File: src/rtl/ps2_rx_pkg.sv
// Shared PS/2 receiver definitions: FSM encodings, frame geometry and
// keyboard scan-code constants used by the receiver and its consumers.
package ps2_rx_pkg;

  typedef enum logic [1:0] {
    PS2_IDLE   = 2'd0,
    PS2_DATA   = 2'd1,
    PS2_PARITY = 2'd2,
    PS2_STOP   = 2'd3
  } ps2_state_t;

  localparam int PS2_FRAME_LEN = 11;
  localparam int PS2_DATA_BITS = 8;

  localparam logic [7:0] KEYBOARD_EXT   = 8'hE0;
  localparam logic [7:0] KEYBOARD_BREAK = 8'hF0;
  localparam logic [7:0] KEYBOARD_UP    = 8'h75;
  localparam logic [7:0] KEYBOARD_DOWN  = 8'h72;
  localparam logic [7:0] KEYBOARD_LEFT  = 8'h6B;
  localparam logic [7:0] KEYBOARD_RIGHT = 8'h74;

  // PS/2 uses odd parity over the eight data bits plus the parity bit.
  function automatic logic odd_parity_ok(input logic [7:0] data, input logic parity);
    return ^{data, parity};
  endfunction

endpackage

File: src/rtl/ps2_line_filter.sv
// Two-flop synchronizer for one PS/2 line, optionally followed by a
// FILTER_LEN-sample glitch filter and a falling-edge strobe.
module ps2_line_filter #(
  parameter int FILTER_LEN = 8,
  parameter bit BYPASS     = 1'b0
) (
  input  logic clk50m_i,
  input  logic rst_n_i,
  input  logic line_i,
  output logic filt_o,
  output logic fall_stb_o
);

  logic sync_p0;
  logic sync_p1;

  always_ff @(posedge clk50m_i or negedge rst_n_i) begin
    if (!rst_n_i) begin
      sync_p0 <= 1'b1;
      sync_p1 <= 1'b1;
    end else begin
      sync_p0 <= line_i;
      sync_p1 <= sync_p0;
    end
  end

  generate
    if (BYPASS) begin : g_bypass
      assign filt_o     = sync_p1;
      assign fall_stb_o = 1'b0;
    end else begin : g_filter
      localparam int CW = $clog2(FILTER_LEN) + 1;
      localparam logic [CW-1:0] CNT_LAST = CW'(FILTER_LEN - 1);

      logic [CW-1:0] cnt;
      logic          filt;
      logic          fall;

      // Any sample matching the current level restarts the run, so only
      // FILTER_LEN consecutive differing samples move the filtered level.
      always_ff @(posedge clk50m_i or negedge rst_n_i) begin
        if (!rst_n_i) begin
          cnt  <= '0;
          filt <= 1'b1;
          fall <= 1'b0;
        end else begin
          fall <= 1'b0;
          if (sync_p1 == filt) begin
            cnt <= '0;
          end else if (cnt == CNT_LAST) begin
            cnt  <= '0;
            filt <= sync_p1;
            fall <= filt;
          end else begin
            cnt <= cnt + 1'b1;
          end
        end
      end

      assign filt_o     = filt;
      assign fall_stb_o = fall;
    end
  endgenerate

endmodule

File: src/rtl/ps2_rx.sv
// PS/2 device-to-host receiver: rebuilds 11-bit frames from the keyboard
// lines and delivers checked bytes with a one-cycle strobe.
module ps2_rx
  import ps2_rx_pkg::*;
#(
  parameter int FILTER_LEN     = 8,
  parameter int TIMEOUT_CYCLES = 10000
) (
  input  logic       clk50m_i,
  input  logic       rst_n_i,
  input  logic       ps2_clk_i,
  input  logic       ps2_data_i,
  output logic [7:0] received_data,
  output logic       received_data_en,
  output logic       frame_err_o
);

  localparam int TW = $clog2(TIMEOUT_CYCLES);
  localparam logic [TW-1:0] TO_LAST = TW'(TIMEOUT_CYCLES - 1);

  ps2_state_t    state;
  ps2_state_t    state_nxt;
  logic [7:0]    shift;
  logic [3:0]    bit_cnt;
  logic          parity;
  logic [TW-1:0] to_cnt;
  logic          fall_stb;
  logic          data_s;
  logic          to_hit;
  logic          frame_ok;
  logic          frame_bad;
  logic          clk_lvl_unused;
  logic          data_fall_unused;

  ps2_line_filter #(.FILTER_LEN(FILTER_LEN), .BYPASS(1'b0)) u_clk_filter (
    .clk50m_i  (clk50m_i),
    .rst_n_i   (rst_n_i),
    .line_i    (ps2_clk_i),
    .filt_o    (clk_lvl_unused),
    .fall_stb_o(fall_stb)
  );

  ps2_line_filter #(.FILTER_LEN(FILTER_LEN), .BYPASS(1'b1)) u_data_sync (
    .clk50m_i  (clk50m_i),
    .rst_n_i   (rst_n_i),
    .line_i    (ps2_data_i),
    .filt_o    (data_s),
    .fall_stb_o(data_fall_unused)
  );

  // A clock edge in the expiry cycle keeps the frame alive.
  assign to_hit = (state != PS2_IDLE) && !fall_stb && (to_cnt == TO_LAST);

  always_ff @(posedge clk50m_i or negedge rst_n_i) begin
    if (!rst_n_i) state <= PS2_IDLE;
    else          state <= state_nxt;
  end

  always_comb begin
    state_nxt = state;
    if (to_hit) begin
      state_nxt = PS2_IDLE;
    end else if (fall_stb) begin
      case (state)
        PS2_IDLE:   if (!data_s) state_nxt = PS2_DATA;
        PS2_DATA:   if (bit_cnt == 4'(PS2_DATA_BITS - 1)) state_nxt = PS2_PARITY;
        PS2_PARITY: state_nxt = PS2_STOP;
        PS2_STOP:   state_nxt = PS2_IDLE;
        default:    state_nxt = PS2_IDLE;
      endcase
    end
  end

  always_comb begin
    frame_ok  = 1'b0;
    frame_bad = to_hit;
    if (fall_stb && state == PS2_STOP) begin
      if (data_s && odd_parity_ok(shift, parity)) frame_ok  = 1'b1;
      else                                       frame_bad = 1'b1;
    end
  end

  always_ff @(posedge clk50m_i or negedge rst_n_i) begin
    if (!rst_n_i) begin
      shift            <= '0;
      bit_cnt          <= '0;
      parity           <= 1'b0;
      to_cnt           <= '0;
      received_data    <= '0;
      received_data_en <= 1'b0;
      frame_err_o      <= 1'b0;
    end else begin
      received_data_en <= frame_ok;
      frame_err_o      <= frame_bad;
      if (frame_ok) received_data <= shift;

      if (state == PS2_IDLE || fall_stb || to_hit) to_cnt <= '0;
      else                                         to_cnt <= to_cnt + 1'b1;

      if (fall_stb) begin
        case (state)
          PS2_IDLE: bit_cnt <= '0;
          PS2_DATA: begin
            shift   <= {data_s, shift[7:1]};
            bit_cnt <= bit_cnt + 1'b1;
          end
          PS2_PARITY: parity <= data_s;
          default: ;
        endcase
      end
    end
  end

endmodule
File: config.mk
export PLATFORM = ihp-sg13g2
export DESIGN_NAME = ps2_rx
export DESIGN_NICKNAME = d
export VERILOG_FILES = /design/src/rtl/ps2_rx_pkg.sv /design/src/rtl/ps2_line_filter.sv /design/src/rtl/ps2_rx.sv
export SDC_FILE = /design/constraint.sdc
export NUM_CORES = 1
export LEC_CHECK = 0
export ABC_AREA = 1
export BUFFER_PORTS_ARGS = -buffer_cell sg13g2_buf_2
export CORE_MARGIN = 20
export CORE_UTILIZATION = 53
export DETAILED_ROUTE_END_ITERATION = 8
export PLACE_DENSITY = 0.82
export SLEW_MARGIN = 20
export SYNTH_ARGS = -nofsm -noshare
export SYNTH_HDL_FRONTEND = slang
export SYNTH_SLANG_ARGS = --single-unit
File: constraint.sdc
create_clock -name clk50m_i -period 1.2 [get_ports clk50m_i]
set_input_delay 0.12 -clock clk50m_i [delete_from_list [all_inputs] [get_ports clk50m_i]]
set_output_delay 0.12 -clock clk50m_i [all_outputs]
set_load 0.01 [all_outputs]
==> summary.txt, run 1 <==
Status
  – Status: finished with violations
  – Failing checks: negative setup slack

Layout
  – # fillers: slightly below 300
  – # nets final: 286
  – Area Overhead vs Synth: 18.55%
  – Util after Layout: between 60% and 70%
  – Fin area: roughly 0.0045 mm^2
  – Ant diodes: 0
  – Share of layout cells above drive strength 1: 20.21%

Die
  – N_taps: 0
  – I/O pin count: 14
  – Die Y: 124.8 um
  – Num rows: 21
  – Die extent in x: between 100 and 150 um
  – Initial Util: 56.87%
  – Die area: between 0.015 and 0.02 mm^2
  – Placeable core area: ~0.0067 mm^2

Global routing
  – Largest net degree at the start of global routing: 9
  – First-pass GRT wire length: 8.755 mm
  – Initial antenna violation count: 0
  – Vias in the first global route: approximately 1500
  – Tot GR Track Use: roughly 5%
  – Total gr overflow: 0

Setup path
  – Crit end category: register
  – WP data arrival: 1.39 ns
  – R2R depth: 9
  – Critical setup path kind: reg -> reg
  – Startpoint Class: register
  – Worst Path Max Fanout: 3
  – Required time of the critical path: 1.32 ns

STA
  – Slew @ Worst Pin: 0.2523 ns
  – Final Setup Violations: 4
  – RSZ-0062 raised after global routing: true
  – F_max: 788.4 MHz
  – Final worst-path cycle share: 105.7%
  – Post-route setup TNS: -0.1800 ns
  – Slew Limit Headroom: 89.94%
  – Tmin final: 1.268 ns
  – Pins over their fanout limit: 0
  – Fin worst setup slack: -0.06838 ns
  – Clock skew: 0.004674 ns
  – Final Max Tran Viols: 0
  – Fin. Hold Viols: 0

Synthesis
  – Synth area leaders: dfrbpq_1 (63%), nand2_1 (6.7%), nor2_1 (5.3%)
  – Yosys warning count: 1
  – Syn_area_per_cell: between 15 and 20 um^2
  – Seq cells post-synth: 49
  – Mapped Cells: 220
  – Share of the synthesized area in the top cell type: approximately 63%
  – Post-synthesis cell type count: 22
  – Mapped Area: 0.003814 mm^2
  – Top_reg_cell synth: dfrbpq_1
  – Most common cell in the synthesized netlist: dfrbpq_1
  – Post-synth top cells: dfrbpq_1 (49), nand2_1 (35), inv_1 (29)
  – Synth Net Count: around 220
  – Sequential cell area fraction in the yosys report: 62.94%
  – Area leader, netlist: dfrbpq_1

Place
  – Pre-CTS WS: 0.02371 ns
  – Post-DP Area: 0.004090 mm^2
  – GPL Wtd Cong: 0.4729
  – DP Wirelength: 3.951 mm
  – IO buf count: 13

Clock tree
  – Clk sink count: a little under 50
  – Clk Latency, worst-skew pair: approximately 0.23 ns
  – CTS tree: built
  – H-tree levels: 3
  – Clock buffer depth: 2
  – Clock transition at path regs: 0.05 ns
  – Cts bufs inserted: 9
  – Clock Root Buffer: buf_4

Min path
  – Hold Crit Class: in -> async

Route
  – Post-route DRC: 0
  – WL final: 5.907 mm
  – Routed len/inst: 20.58 um
  – Routed via count: 1589
  – Detail Route Antenna Nets: 0
  – Number of vias per cell: roughly 5.5
  – TritonRoute pass-1 iters: 4
  – First DRT Iteration DRCs: 68

Pwr
  – PnR Total Power: roughly 3.3 mW
  – PwrDens: 725.8 mW/mm^2
  – Leakage: 165.8 nW
  – VDD IR max: 9.344 mV

Run
  – Max Cap Viol: 0
==> layout by cell type, fill, tap and decap left out, types with 6 or more instances in the layout <==
cell / n
dfrbpq_1: 44
inv_1: 36
nand2_1: 27
buf_1: 27
nor2_1: 26
buf_2: 21
o21ai_1: 15
nor3_1: 13
nand3_1: 11
buf_4: 10
nand2_2: 9
a21oi_1: 8
nor3_2: 6
==> metrics by stage <==
stage          cells  hold slack [ns]
4_1_cts          271          0.09224
6_report         287          0.09533
2_1_floorplan    220           0.1708
5_1_grt          287          0.08015
3_3_place_gp     253           0.1850
3_5_place_dp     253           0.1906
==> what timing repair did <==
item,4_1_cts,5_1_grt
setup buffers,0,16
gates cloned,0,0
pin swaps,0,8
hold endpoints to repair,2,0
resized for setup,1,28
setup endpoints to repair,1,22
hold buffers,2,0
==> metal layers <==
layer   wire [um]  track usage, %  up-vias
Metal5          0               0        -
Metal4        236               0        0
Metal3       2350           7.535       44
Metal2       3320           13.21      667
Metal1          -               -      878
==> worst max-delay path: stages (launching register included) <==
cell and delay (ns):
dfrbpq_2 0.19, nand3_1 0.14, nor3_2 0.13, nand4_1 0.14, buf_1 0.11, nor3_2 0.15
buf_1 0.12, nand4_1 0.09, nand2_1 0.06, nor2b_2 0.03
==> area by class of cell <==
cell class                 instances  area (um^2)  share of cell area (%)
sequential                        49         2410                   53.29
clock buffer                       9        130.6                   2.889
clock inverter                     7        38.10                  0.8427
multi-input combinational        141         1328                   29.37
timing repair buffer              52        457.2                   10.11
inverter                          29        157.9                   3.491
==> registers in the layout (all words and copies together), names as in the netlist <==
name / count
state: 2
received_data_en: 1
shift: 8
u_clk_filter.sync_p0: 1
u_data_sync.sync_p0: 1
parity: 1
u_data_sync.filt_o: 1
u_clk_filter.g_filter.cnt: 4
u_clk_filter.fall_stb_o: 1
bit_cnt: 4
received_data: 8
frame_err_o: 1
u_clk_filter.filt_o: 1
to_cnt: 14
u_clk_filter.sync_p1: 1
==> worst paths after layout <==
path | start | to | slack [ns]
max in group asynchronous | rst_n_i | to_cnt[3]$_DFF_PN0_ | 0.66
hold reg to reg | u_data_sync.sync_p0$_DFF_PN1_ | u_data_sync.filt_o$_DFF_PN1_ | 0.20
setup reg to reg | to_cnt[0]$_DFF_PN0_ | to_cnt[13]$_DFF_PN0_ | -0.07
min in group clk50m_i | u_data_sync.sync_p0$_DFF_PN1_ | u_data_sync.filt_o$_DFF_PN1_ | 0.20
setup / recovery | to_cnt[0]$_DFF_PN0_ | to_cnt[13]$_DFF_PN0_ | -0.07
hold / removal | rst_n_i | u_data_sync.filt_o$_DFF_PN1_ | 0.1
==> cell families after synthesis <==
group           count (synthesis)  synth area share (%)
simple gates                  108                 23.45
flops                          49                 62.94
buf+inv                        30                 4.329
compound gates                 24                 5.755
xor+xnor                        8                 3.045
mux                             1                0.4757
==> power breakdown <==
| group | switching [mW] | internal, mW |
|---|---|---|
| registers | 0.0401 | 2.34 |
| clock network | 0.346 | 0.294 |
| logic | 0.171 | 0.0943 |
| total | 0.557 | 2.72 |
Note: power is estimated with default switching activity, not from simulation.
==> run 2, diff against run 1 <==
clock period = 1.16 ns   (was 1.2 ns; I/O delays follow)
==> summary.txt, run 2 (same netlist as run 1, synthesis figures left out) <==
Status
  – Status: finished with violations (unchanged)
  – Failing checks: negative setup slack (unchanged)

Global routing
  – Metal3 usage: 7.740% (was 7.535%)
  – Global Route Metal4 Usage: 0% (unchanged)
  – Metal2 usage: 13.76% (was 13.21%)
  – Initial antenna violation count: 0 (unchanged)
  – Largest net degree at the start of global routing: 9 (unchanged)
  – First-pass GRT wire length: 9.108 mm (was 8.755 mm)
  – Vias in the first global route: 1632 (was 1548)
  – Tot GR Track Use: 5.184% (was 5.009%)
  – Total gr overflow: 0 (unchanged)
  – Busiest layer in global routing: Metal2 (unchanged)

Route
  – Number of vias per cell: 5.447 (was 5.537)
  – TritonRoute pass-1 iters: 4 (unchanged)
  – Routed len/inst: 19.83 um (was 20.58 um)
  – First DRT Iteration DRCs: 88 (was 68)
  – Routed via count: 1607 (was 1589)
  – Post-route DRC: 0 (unchanged)
  – WL final: 5.850 mm (was 5.907 mm)
  – Detail Route Antenna Nets: 0 (unchanged)

Clock tree
  – Clk Latency, worst-skew pair: 0.23 ns (about the same)
  – Clock Root Buffer: buf_4 (unchanged)
  – CTS tree: built (unchanged)
  – Clock transition at path regs: 0.05 ns (about the same)
  – Clk sink count: 49 (unchanged)
  – H-tree levels: 3 (unchanged)
  – Cts bufs inserted: 9 (unchanged)
  – Clock buffer depth: 2 (unchanged)

Setup path
  – Required time of the critical path: 1.27 ns (was 1.32 ns)
  – WP data arrival: 1.34 ns (was 1.39 ns)
  – Startpoint Class: register (unchanged)
  – Reg2reg end: to_cnt[11]$_DFF_PN0_ (was to_cnt[13]$_DFF_PN0_)
  – R2R depth: 10 (was 9)
  – Worst Path Max Fanout: 3 (unchanged)
  – FF-to-FF Start: to_cnt[1]$_DFF_PN0_ (was to_cnt[0]$_DFF_PN0_)
  – Critical setup path kind: reg -> reg (unchanged)
  – Worst R2R Setup Slack: -0.07 ns (about the same)
  – CP max-delay cell: dfrbpq_2 (unchanged)
  – Crit end category: register (unchanged)
  – Worst Setup SP: to_cnt[1]$_DFF_PN0_ (was to_cnt[0]$_DFF_PN0_)
  – CP peak stage delay: 0.20 ns (was 0.19 ns)
  – Critical Path, Cell by Cell: nand3_1, buf_2, buf_1, nor2_2, nand3_1, nor3_2, nor2_2, inv_4, buf_1, nor3_2 (was nand3_1, nor3_2, nand4_1, buf_1, nor3_2, buf_1, nand4_1, nand2_1, nor2b_2)
  – Worst setup endpoint: to_cnt[11]$_DFF_PN0_ (was to_cnt[13]$_DFF_PN0_)

Run
  – Max Cap Viol: 0 (unchanged)

STA
  – Slew Limit Headroom: 89.65% (was 89.94%)
  – Fin. Hold Viols: 0 (unchanged)
  – Final Max Tran Viols: 0 (unchanged)
  – Final worst-path cycle share: 105.8% (was 105.7%)
  – F_max: 814.8 MHz (was 788.4 MHz)
  – RSZ-0062 raised after global routing: true (unchanged)
  – Tmin final: 1.227 ns (was 1.268 ns)
  – Hold Worst Slack: 0.1270 ns (was 0.09533 ns)
  – Final Setup Violations: 23 (was 4)
  – Slew @ Worst Pin: 0.2594 ns (was 0.2523 ns)
  – Fin worst setup slack: -0.06727 ns (was -0.06838 ns)
  – Pins over their fanout limit: 0 (unchanged)
  – Clock skew: 0.003724 ns (was 0.004674 ns)

Place
  – Post-DP Area: 0.004133 mm^2 (was 0.004090 mm^2)
  – IO buf count: 13 (unchanged)
  – DP Wirelength: 4.032 mm (was 3.951 mm)
  – GPL Wtd Cong: 0.4803 (was 0.4729)

Die
  – Die Y: 124.8 um (unchanged)
  – I/O pin count: 14 (unchanged)
  – Num rows: 21 (unchanged)
  – N_taps: 0 (unchanged)
  – Placeable core area: 0.006706 mm^2 (unchanged)
  – Die extent in x: 124.8 um (unchanged)
  – Initial Util: 56.87% (unchanged)
  – Die area: 0.01558 mm^2 (unchanged)

Layout
  – Fin area: 0.004647 mm^2 (was 0.004521 mm^2)
  – Top Registers: to_cnt: 14 flops, received_data: 8 flops, shift: 8 flops (unchanged)
  – Most common library cell in the layout ignoring fill and taps: dfrbpq_1 (unchanged)
  – Ant diodes: 0 (unchanged)
  – Area Overhead vs Synth: 21.84% (was 18.55%)
  – # fillers: 297 (was 294)
  – Util after Layout: 69.29% (was 67.42%)
  – Most frequent cells in the layout: dfrbpq_1 (46), inv_1 (33), buf_1 (32) (was dfrbpq_1 (44), inv_1 (36), nand2_1 (27), buf_1 (27), nor2_1 (26))
  – Max FFs per register: 14 (unchanged)
  – Share of layout cells above drive strength 1: 22.37% (was 20.21%)
  – Register name with the most flops: to_cnt (unchanged)
  – # nets final: 294 (was 286)

Pwr
  – Leakage: 157.0 nW (was 165.8 nW)
  – PwrDens: 744.6 mW/mm^2 (was 725.8 mW/mm^2)
  – VDD IR max: 4.084 mV (was 9.344 mV)

Min path
  – Hold Crit Class: in -> async (unchanged)
## run 2: worst min-delay path by stage
stage | from | to | slack (ns) | cells after the start
detailed placement | u_clk_filter.sync_p0$_DFF_PN1_ | u_clk_filter.sync_p1$_DFF_PN1_ | 0.19 | 0
global route | rst_n_i | to_cnt[13]$_DFF_PN0_ | 0.12 | 1
finish | rst_n_i | to_cnt[13]$_DFF_PN0_ | 0.13 | 1
global placement | u_clk_filter.sync_p0$_DFF_PN1_ | u_clk_filter.sync_p1$_DFF_PN1_ | 0.19 | 0
CTS | rst_n_i | to_cnt[13]$_DFF_PN0_ | 0.12 | 1
floorplan | ps2_clk_i | u_clk_filter.sync_p0$_DFF_PN1_ | 0.17 | 1
## run 2: metrics by stage
step | power [mW] | instances | TNS, ns | worst slack, ns
after CTS | 3.386 | 288 | -0.01714 | -0.008023
final | 3.460 | 295 | -0.5669 | -0.06727
after floorplan | 2.629 | 220 | -0.004336 | -0.004336
after global routing | 3.583 | 295 | -2.460 | -0.1522
after global placement | 2.726 | 259 | 0 | 0.04179
after detailed placement | 2.741 | 259 | -0.01610 | -0.007921
## run 2: repair_timing
action                                  4_1_cts  5_1_grt
endpoints found under the setup margin       10       26
hold buffers                                  2        0
resized for setup                             6       33
pin swaps                                     2       12
setup buffers                                11        9
endpoints found under the hold margin         2        0
## run 2: final cells by class
| type | count | area, um^2 | share of cell area [%] |
|---|---|---|---|
| clock inverter | 7 | 38.10 | 0.8200 |
| clock buffer | 9 | 130.6 | 2.811 |
| sequential | 49 | 2406 | 51.78 |
| timing repair buffer | 60 | 544.3 | 11.71 |
| multi-input combinational | 141 | 1357 | 29.21 |
| inverter | 29 | 170.6 | 3.670 |
## run 2: layer usage
layer   vias to the layer above  share of wire (%)  routed length, um
Metal5                        -               0.36                 21
Metal1                      893                  -                  -
Metal4                        3                2.4                141
Metal2                      676                 58               3402
Metal3                       35                 39               2285
## run 2: power by group
group          internal (mW)  switching (mW)  total, mW
Combinational          0.150           0.204      0.353
Sequential              2.42          0.0406       2.46
Clock                  0.303           0.347      0.651
## run 2: worst max-delay path: cells and delay by family (launching register included)
family | cells | cell delay [ns]
buf+inv | 4 | 0.33
flops | 1 | 0.20
simple gates | 6 | 0.58
==> run 3, diff against run 2 <==
CORE_UTILIZATION = 50   (was 53)
PLACE_DENSITY = 0.79   (was 0.82)
clock period = 1.09 ns   (was 1.16 ns; I/O delays follow)
==> summary.txt, run 3 (same netlist as run 1, synthesis figures left out) <==
Status
  – Status: finished with violations (unchanged)
  – Failing checks: negative setup slack (unchanged)

STA
  – Final Max Tran Viols: 0 (unchanged)
  – Post-route setup TNS: -0.9373 ns (was -0.5669 ns)
  – Tmin final: 1.153 ns (was 1.227 ns)
  – Clock skew: 0.007229 ns (was 0.003724 ns)
  – Fin worst setup slack: -0.06288 ns (was -0.06727 ns)
  – Final Setup Violations: 22 (was 23)
  – Pins over their fanout limit: 0 (unchanged)
  – F_max: 867.4 MHz (was 814.8 MHz)
  – Final worst-path cycle share: 105.8% (about the same)
  – Fin. Hold Viols: 0 (unchanged)
  – Slew Limit Headroom: 90.86% (was 89.65%)
  – RSZ-0062 raised after global routing: true (unchanged)
  – Slew @ Worst Pin: 0.2291 ns (was 0.2594 ns)

Layout
  – # fillers: 355 (was 297)
  – Top Registers: to_cnt: 14 flops, received_data: 8 flops, shift: 8 flops (unchanged)
  – Most frequent cells in the layout: dfrbpq_1 (47), inv_1 (34), buf_1 (31) (was dfrbpq_1 (46), inv_1 (33), buf_1 (32))
  – # nets final: 292 (was 294)
  – Ant diodes: 0 (unchanged)
  – Register name with the most flops: to_cnt (unchanged)
  – Max FFs per register: 14 (unchanged)
  – Share of layout cells above drive strength 1: 23.89% (was 22.37%)
  – Area Overhead vs Synth: 22.69% (was 21.84%)
  – Most common library cell in the layout ignoring fill and taps: dfrbpq_1 (unchanged)

Route
  – Metal3 WL: 2.400 mm (was 2.285 mm)
  – Routed via count: 1621 (was 1607)
  – WL final: 5.599 mm (was 5.850 mm)
  – First DRT Iteration DRCs: 78 (was 88)
  – TritonRoute pass-1 iters: 4 (unchanged)
  – Routed len/inst: 19.11 um (was 19.83 um)
  – Number of vias per cell: 5.532 (was 5.447)
  – Detail Route Antenna Nets: 0 (unchanged)
  – Post-route DRC: 0 (unchanged)
  – WL Metal2: 3.071 mm (was 3.402 mm)
  – Metal4 wire length: 128 um (was 141 um)

Clock tree
  – Clock transition at path regs: 0.05 ns (about the same)
  – Clock buffer depth: 2 (unchanged)
  – H-tree levels: 3 (unchanged)
  – Clk Latency, worst-skew pair: 0.23 ns (about the same)
  – Clk sink count: 49 (unchanged)
  – CTS tree: built (unchanged)
  – Clock Root Buffer: buf_4 (unchanged)
  – Cts bufs inserted: 9 (unchanged)

Setup path
  – Startpoint Class: register (unchanged)
  – Critical setup path kind: reg -> reg (unchanged)
  – Critical Path, Cell by Cell: nand3_1, buf_1, nor2_2, nand3_1, nor3_2, nor2_2, inv_2, buf_8, nor3_2 (was nand3_1, buf_2, buf_1, nor2_2, nand3_1, nor3_2, nor2_2, inv_4, buf_1, nor3_2)
  – CP peak stage delay: 0.20 ns (about the same)
  – Path length in cells of the critical path: 9 (was 10)
  – Delay-heaviest family, CP: simple AND/OR/NAND/NOR gates (unchanged)
  – Crit end category: register (unchanged)
  – WP data arrival: 1.26 ns (was 1.34 ns)
  – Worst Path Max Fanout: 5 (was 3)
  – Required time of the critical path: 1.20 ns (was 1.27 ns)
  – CP max-delay cell: dfrbpq_2 (unchanged)
  – R2R depth: 9 (was 10)
  – Buf/Inv on CP: 3 (was 4)

Min path
  – Hold Crit Class: in -> async (unchanged)

Pwr
  – Switching share of power: 17.32% (was 17.09%)
  – PnR Total Power: 3.699 mW (was 3.460 mW)
  – PwrDens: 790.5 mW/mm^2 (was 744.6 mW/mm^2)
  – Net Switching: 0.6405 mW (was 0.5913 mW)
  – Clock power frac: 19.3% (was 18.8%)
  – VDD IR max: 8.172 mV (was 4.084 mV)
  – P_int: 3.058 mW (was 2.868 mW)
  – Reg power frac: 70.5% (was 71.0%)
  – Leakage: 185.2 nW (was 157.0 nW)
  – Comb power frac: 10.2% (about the same)

Global routing
  – Initial antenna violation count: 0 (unchanged)
  – First-pass GRT wire length: 9.079 mm (was 9.108 mm)
  – Metal3 usage: 7.780% (was 7.740%)
  – Largest net degree at the start of global routing: 9 (unchanged)
  – Vias in the first global route: 1589 (was 1632)
  – Global Route Metal4 Usage: 0.05886% (was 0%)
  – Tot GR Track Use: 4.985% (was 5.184%)
  – Total gr overflow: 0 (unchanged)
  – Metal2 usage: 12.71% (was 13.76%)
  – Busiest layer in global routing: Metal2 (unchanged)

Die
  – Die extent in x: 127.3 um (was 124.8 um)
  – I/O pin count: 14 (unchanged)
  – Die Y: 127.3 um (was 124.8 um)
  – N_taps: 0 (unchanged)
  – Num rows: 22 (was 21)
  – Initial Util: 52.79% (was 56.87%)
  – Die area: 0.01621 mm^2 (was 0.01558 mm^2)
  – Placeable core area: 0.007225 mm^2 (was 0.006706 mm^2)

Place
  – Pre-CTS WS: -0.04734 ns (was -0.007921 ns)
  – IO buf count: 13 (unchanged)
  – GPL Wtd Cong: 0.4713 (was 0.4803)
  – DP Wirelength: 4.043 mm (was 4.032 mm)

Run
  – Max Cap Viol: 0 (unchanged)
[run 3: cell types whose count changed in the layout (fill, tap and decap cells not counted), sizes merged]
cell | before | now
buf | 67 | 65
[run 3: layout make-up]
type	instances	area [um^2]	share of cell area, %
clock inverters	7	38.10	0.8143
multi-input cells	141	1383	29.55
clock buffers	9	130.6	2.792
flip-flops and latches	49	2404	51.38
repair buffers	58	558.8	11.94
inverters	29	165.1	3.528
[run 3: power by group through the flow]
| stage | logic (mW) | clock network [mW] | registers, mW |
|---|---|---|---|
| 2_1_floorplan | 0.159 | 0 | 2.64 |
| 3_3_place_gp | 0.276 | 0 | 2.64 |
| 3_5_place_dp | 0.283 | 0 | 2.64 |
| 4_1_cts | 0.294 | 0.736 | 2.61 |
| 5_1_grt | 0.411 | 0.811 | 2.61 |
| 6_report | 0.378 | 0.715 | 2.61 |
[run 3: worst paths after layout]
kind / from / to / slack (ns)
worst min-delay path: rst_n_i / shift[0]$_DFFE_PN0P_ / 0.12
worst max-delay path: to_cnt[0]$_DFF_PN0_ / to_cnt[11]$_DFF_PN0_ / -0.06
worst min register to register: u_clk_filter.sync_p0$_DFF_PN1_ / u_clk_filter.sync_p1$_DFF_PN1_ / 0.20
min in group clk50m_i: u_clk_filter.sync_p0$_DFF_PN1_ / u_clk_filter.sync_p1$_DFF_PN1_ / 0.20
max in group asynchronous: rst_n_i / to_cnt[1]$_DFF_PN0_ / 0.62
worst max register to register: to_cnt[0]$_DFF_PN0_ / to_cnt[11]$_DFF_PN0_ / -0.06
[run 3: what timing repair did]
item / in CTS / in global routing
gates resized for setup: 14 / 27
endpoints found under the setup margin: 22 / 24
setup buffers: 5 / 2
hold buffers: 2 / 0
cloned: 0 / 0
endpoints found under the hold margin: 2 / 0
pin swaps: 1 / 2
[run 3: layer usage]
| metal | up-vias | part of all wire, % |
|---|---|---|
| Metal1 | 887 | - |
| Metal2 | 707 | 55 |
| Metal3 | 27 | 43 |
| Metal4 | 0 | 2.3 |
| Metal5 | - | 0 |
[run 3: worst register-to-register path, delay by kind of cell, from the launching register on]
kind	cells	stage delay, ns
simple gates	6	0.58
buf+inv	3	0.26
flops	1	0.20
[run 3: stage by stage]
stage / std cells / cell area, um^2 / utilization, % / hold WS [ns]
after global placement: 268 / 4211 / 58.29 / 0.1860
after detailed placement: 268 / 4211 / 58.29 / 0.1869
after global routing: 293 / 4679 / 64.77 / 0.1185
final: 293 / 4679 / 64.77 / 0.1240
after CTS: 291 / 4523 / 62.61 / 0.1310
after floorplan: 220 / 3816 / - / 0.1598
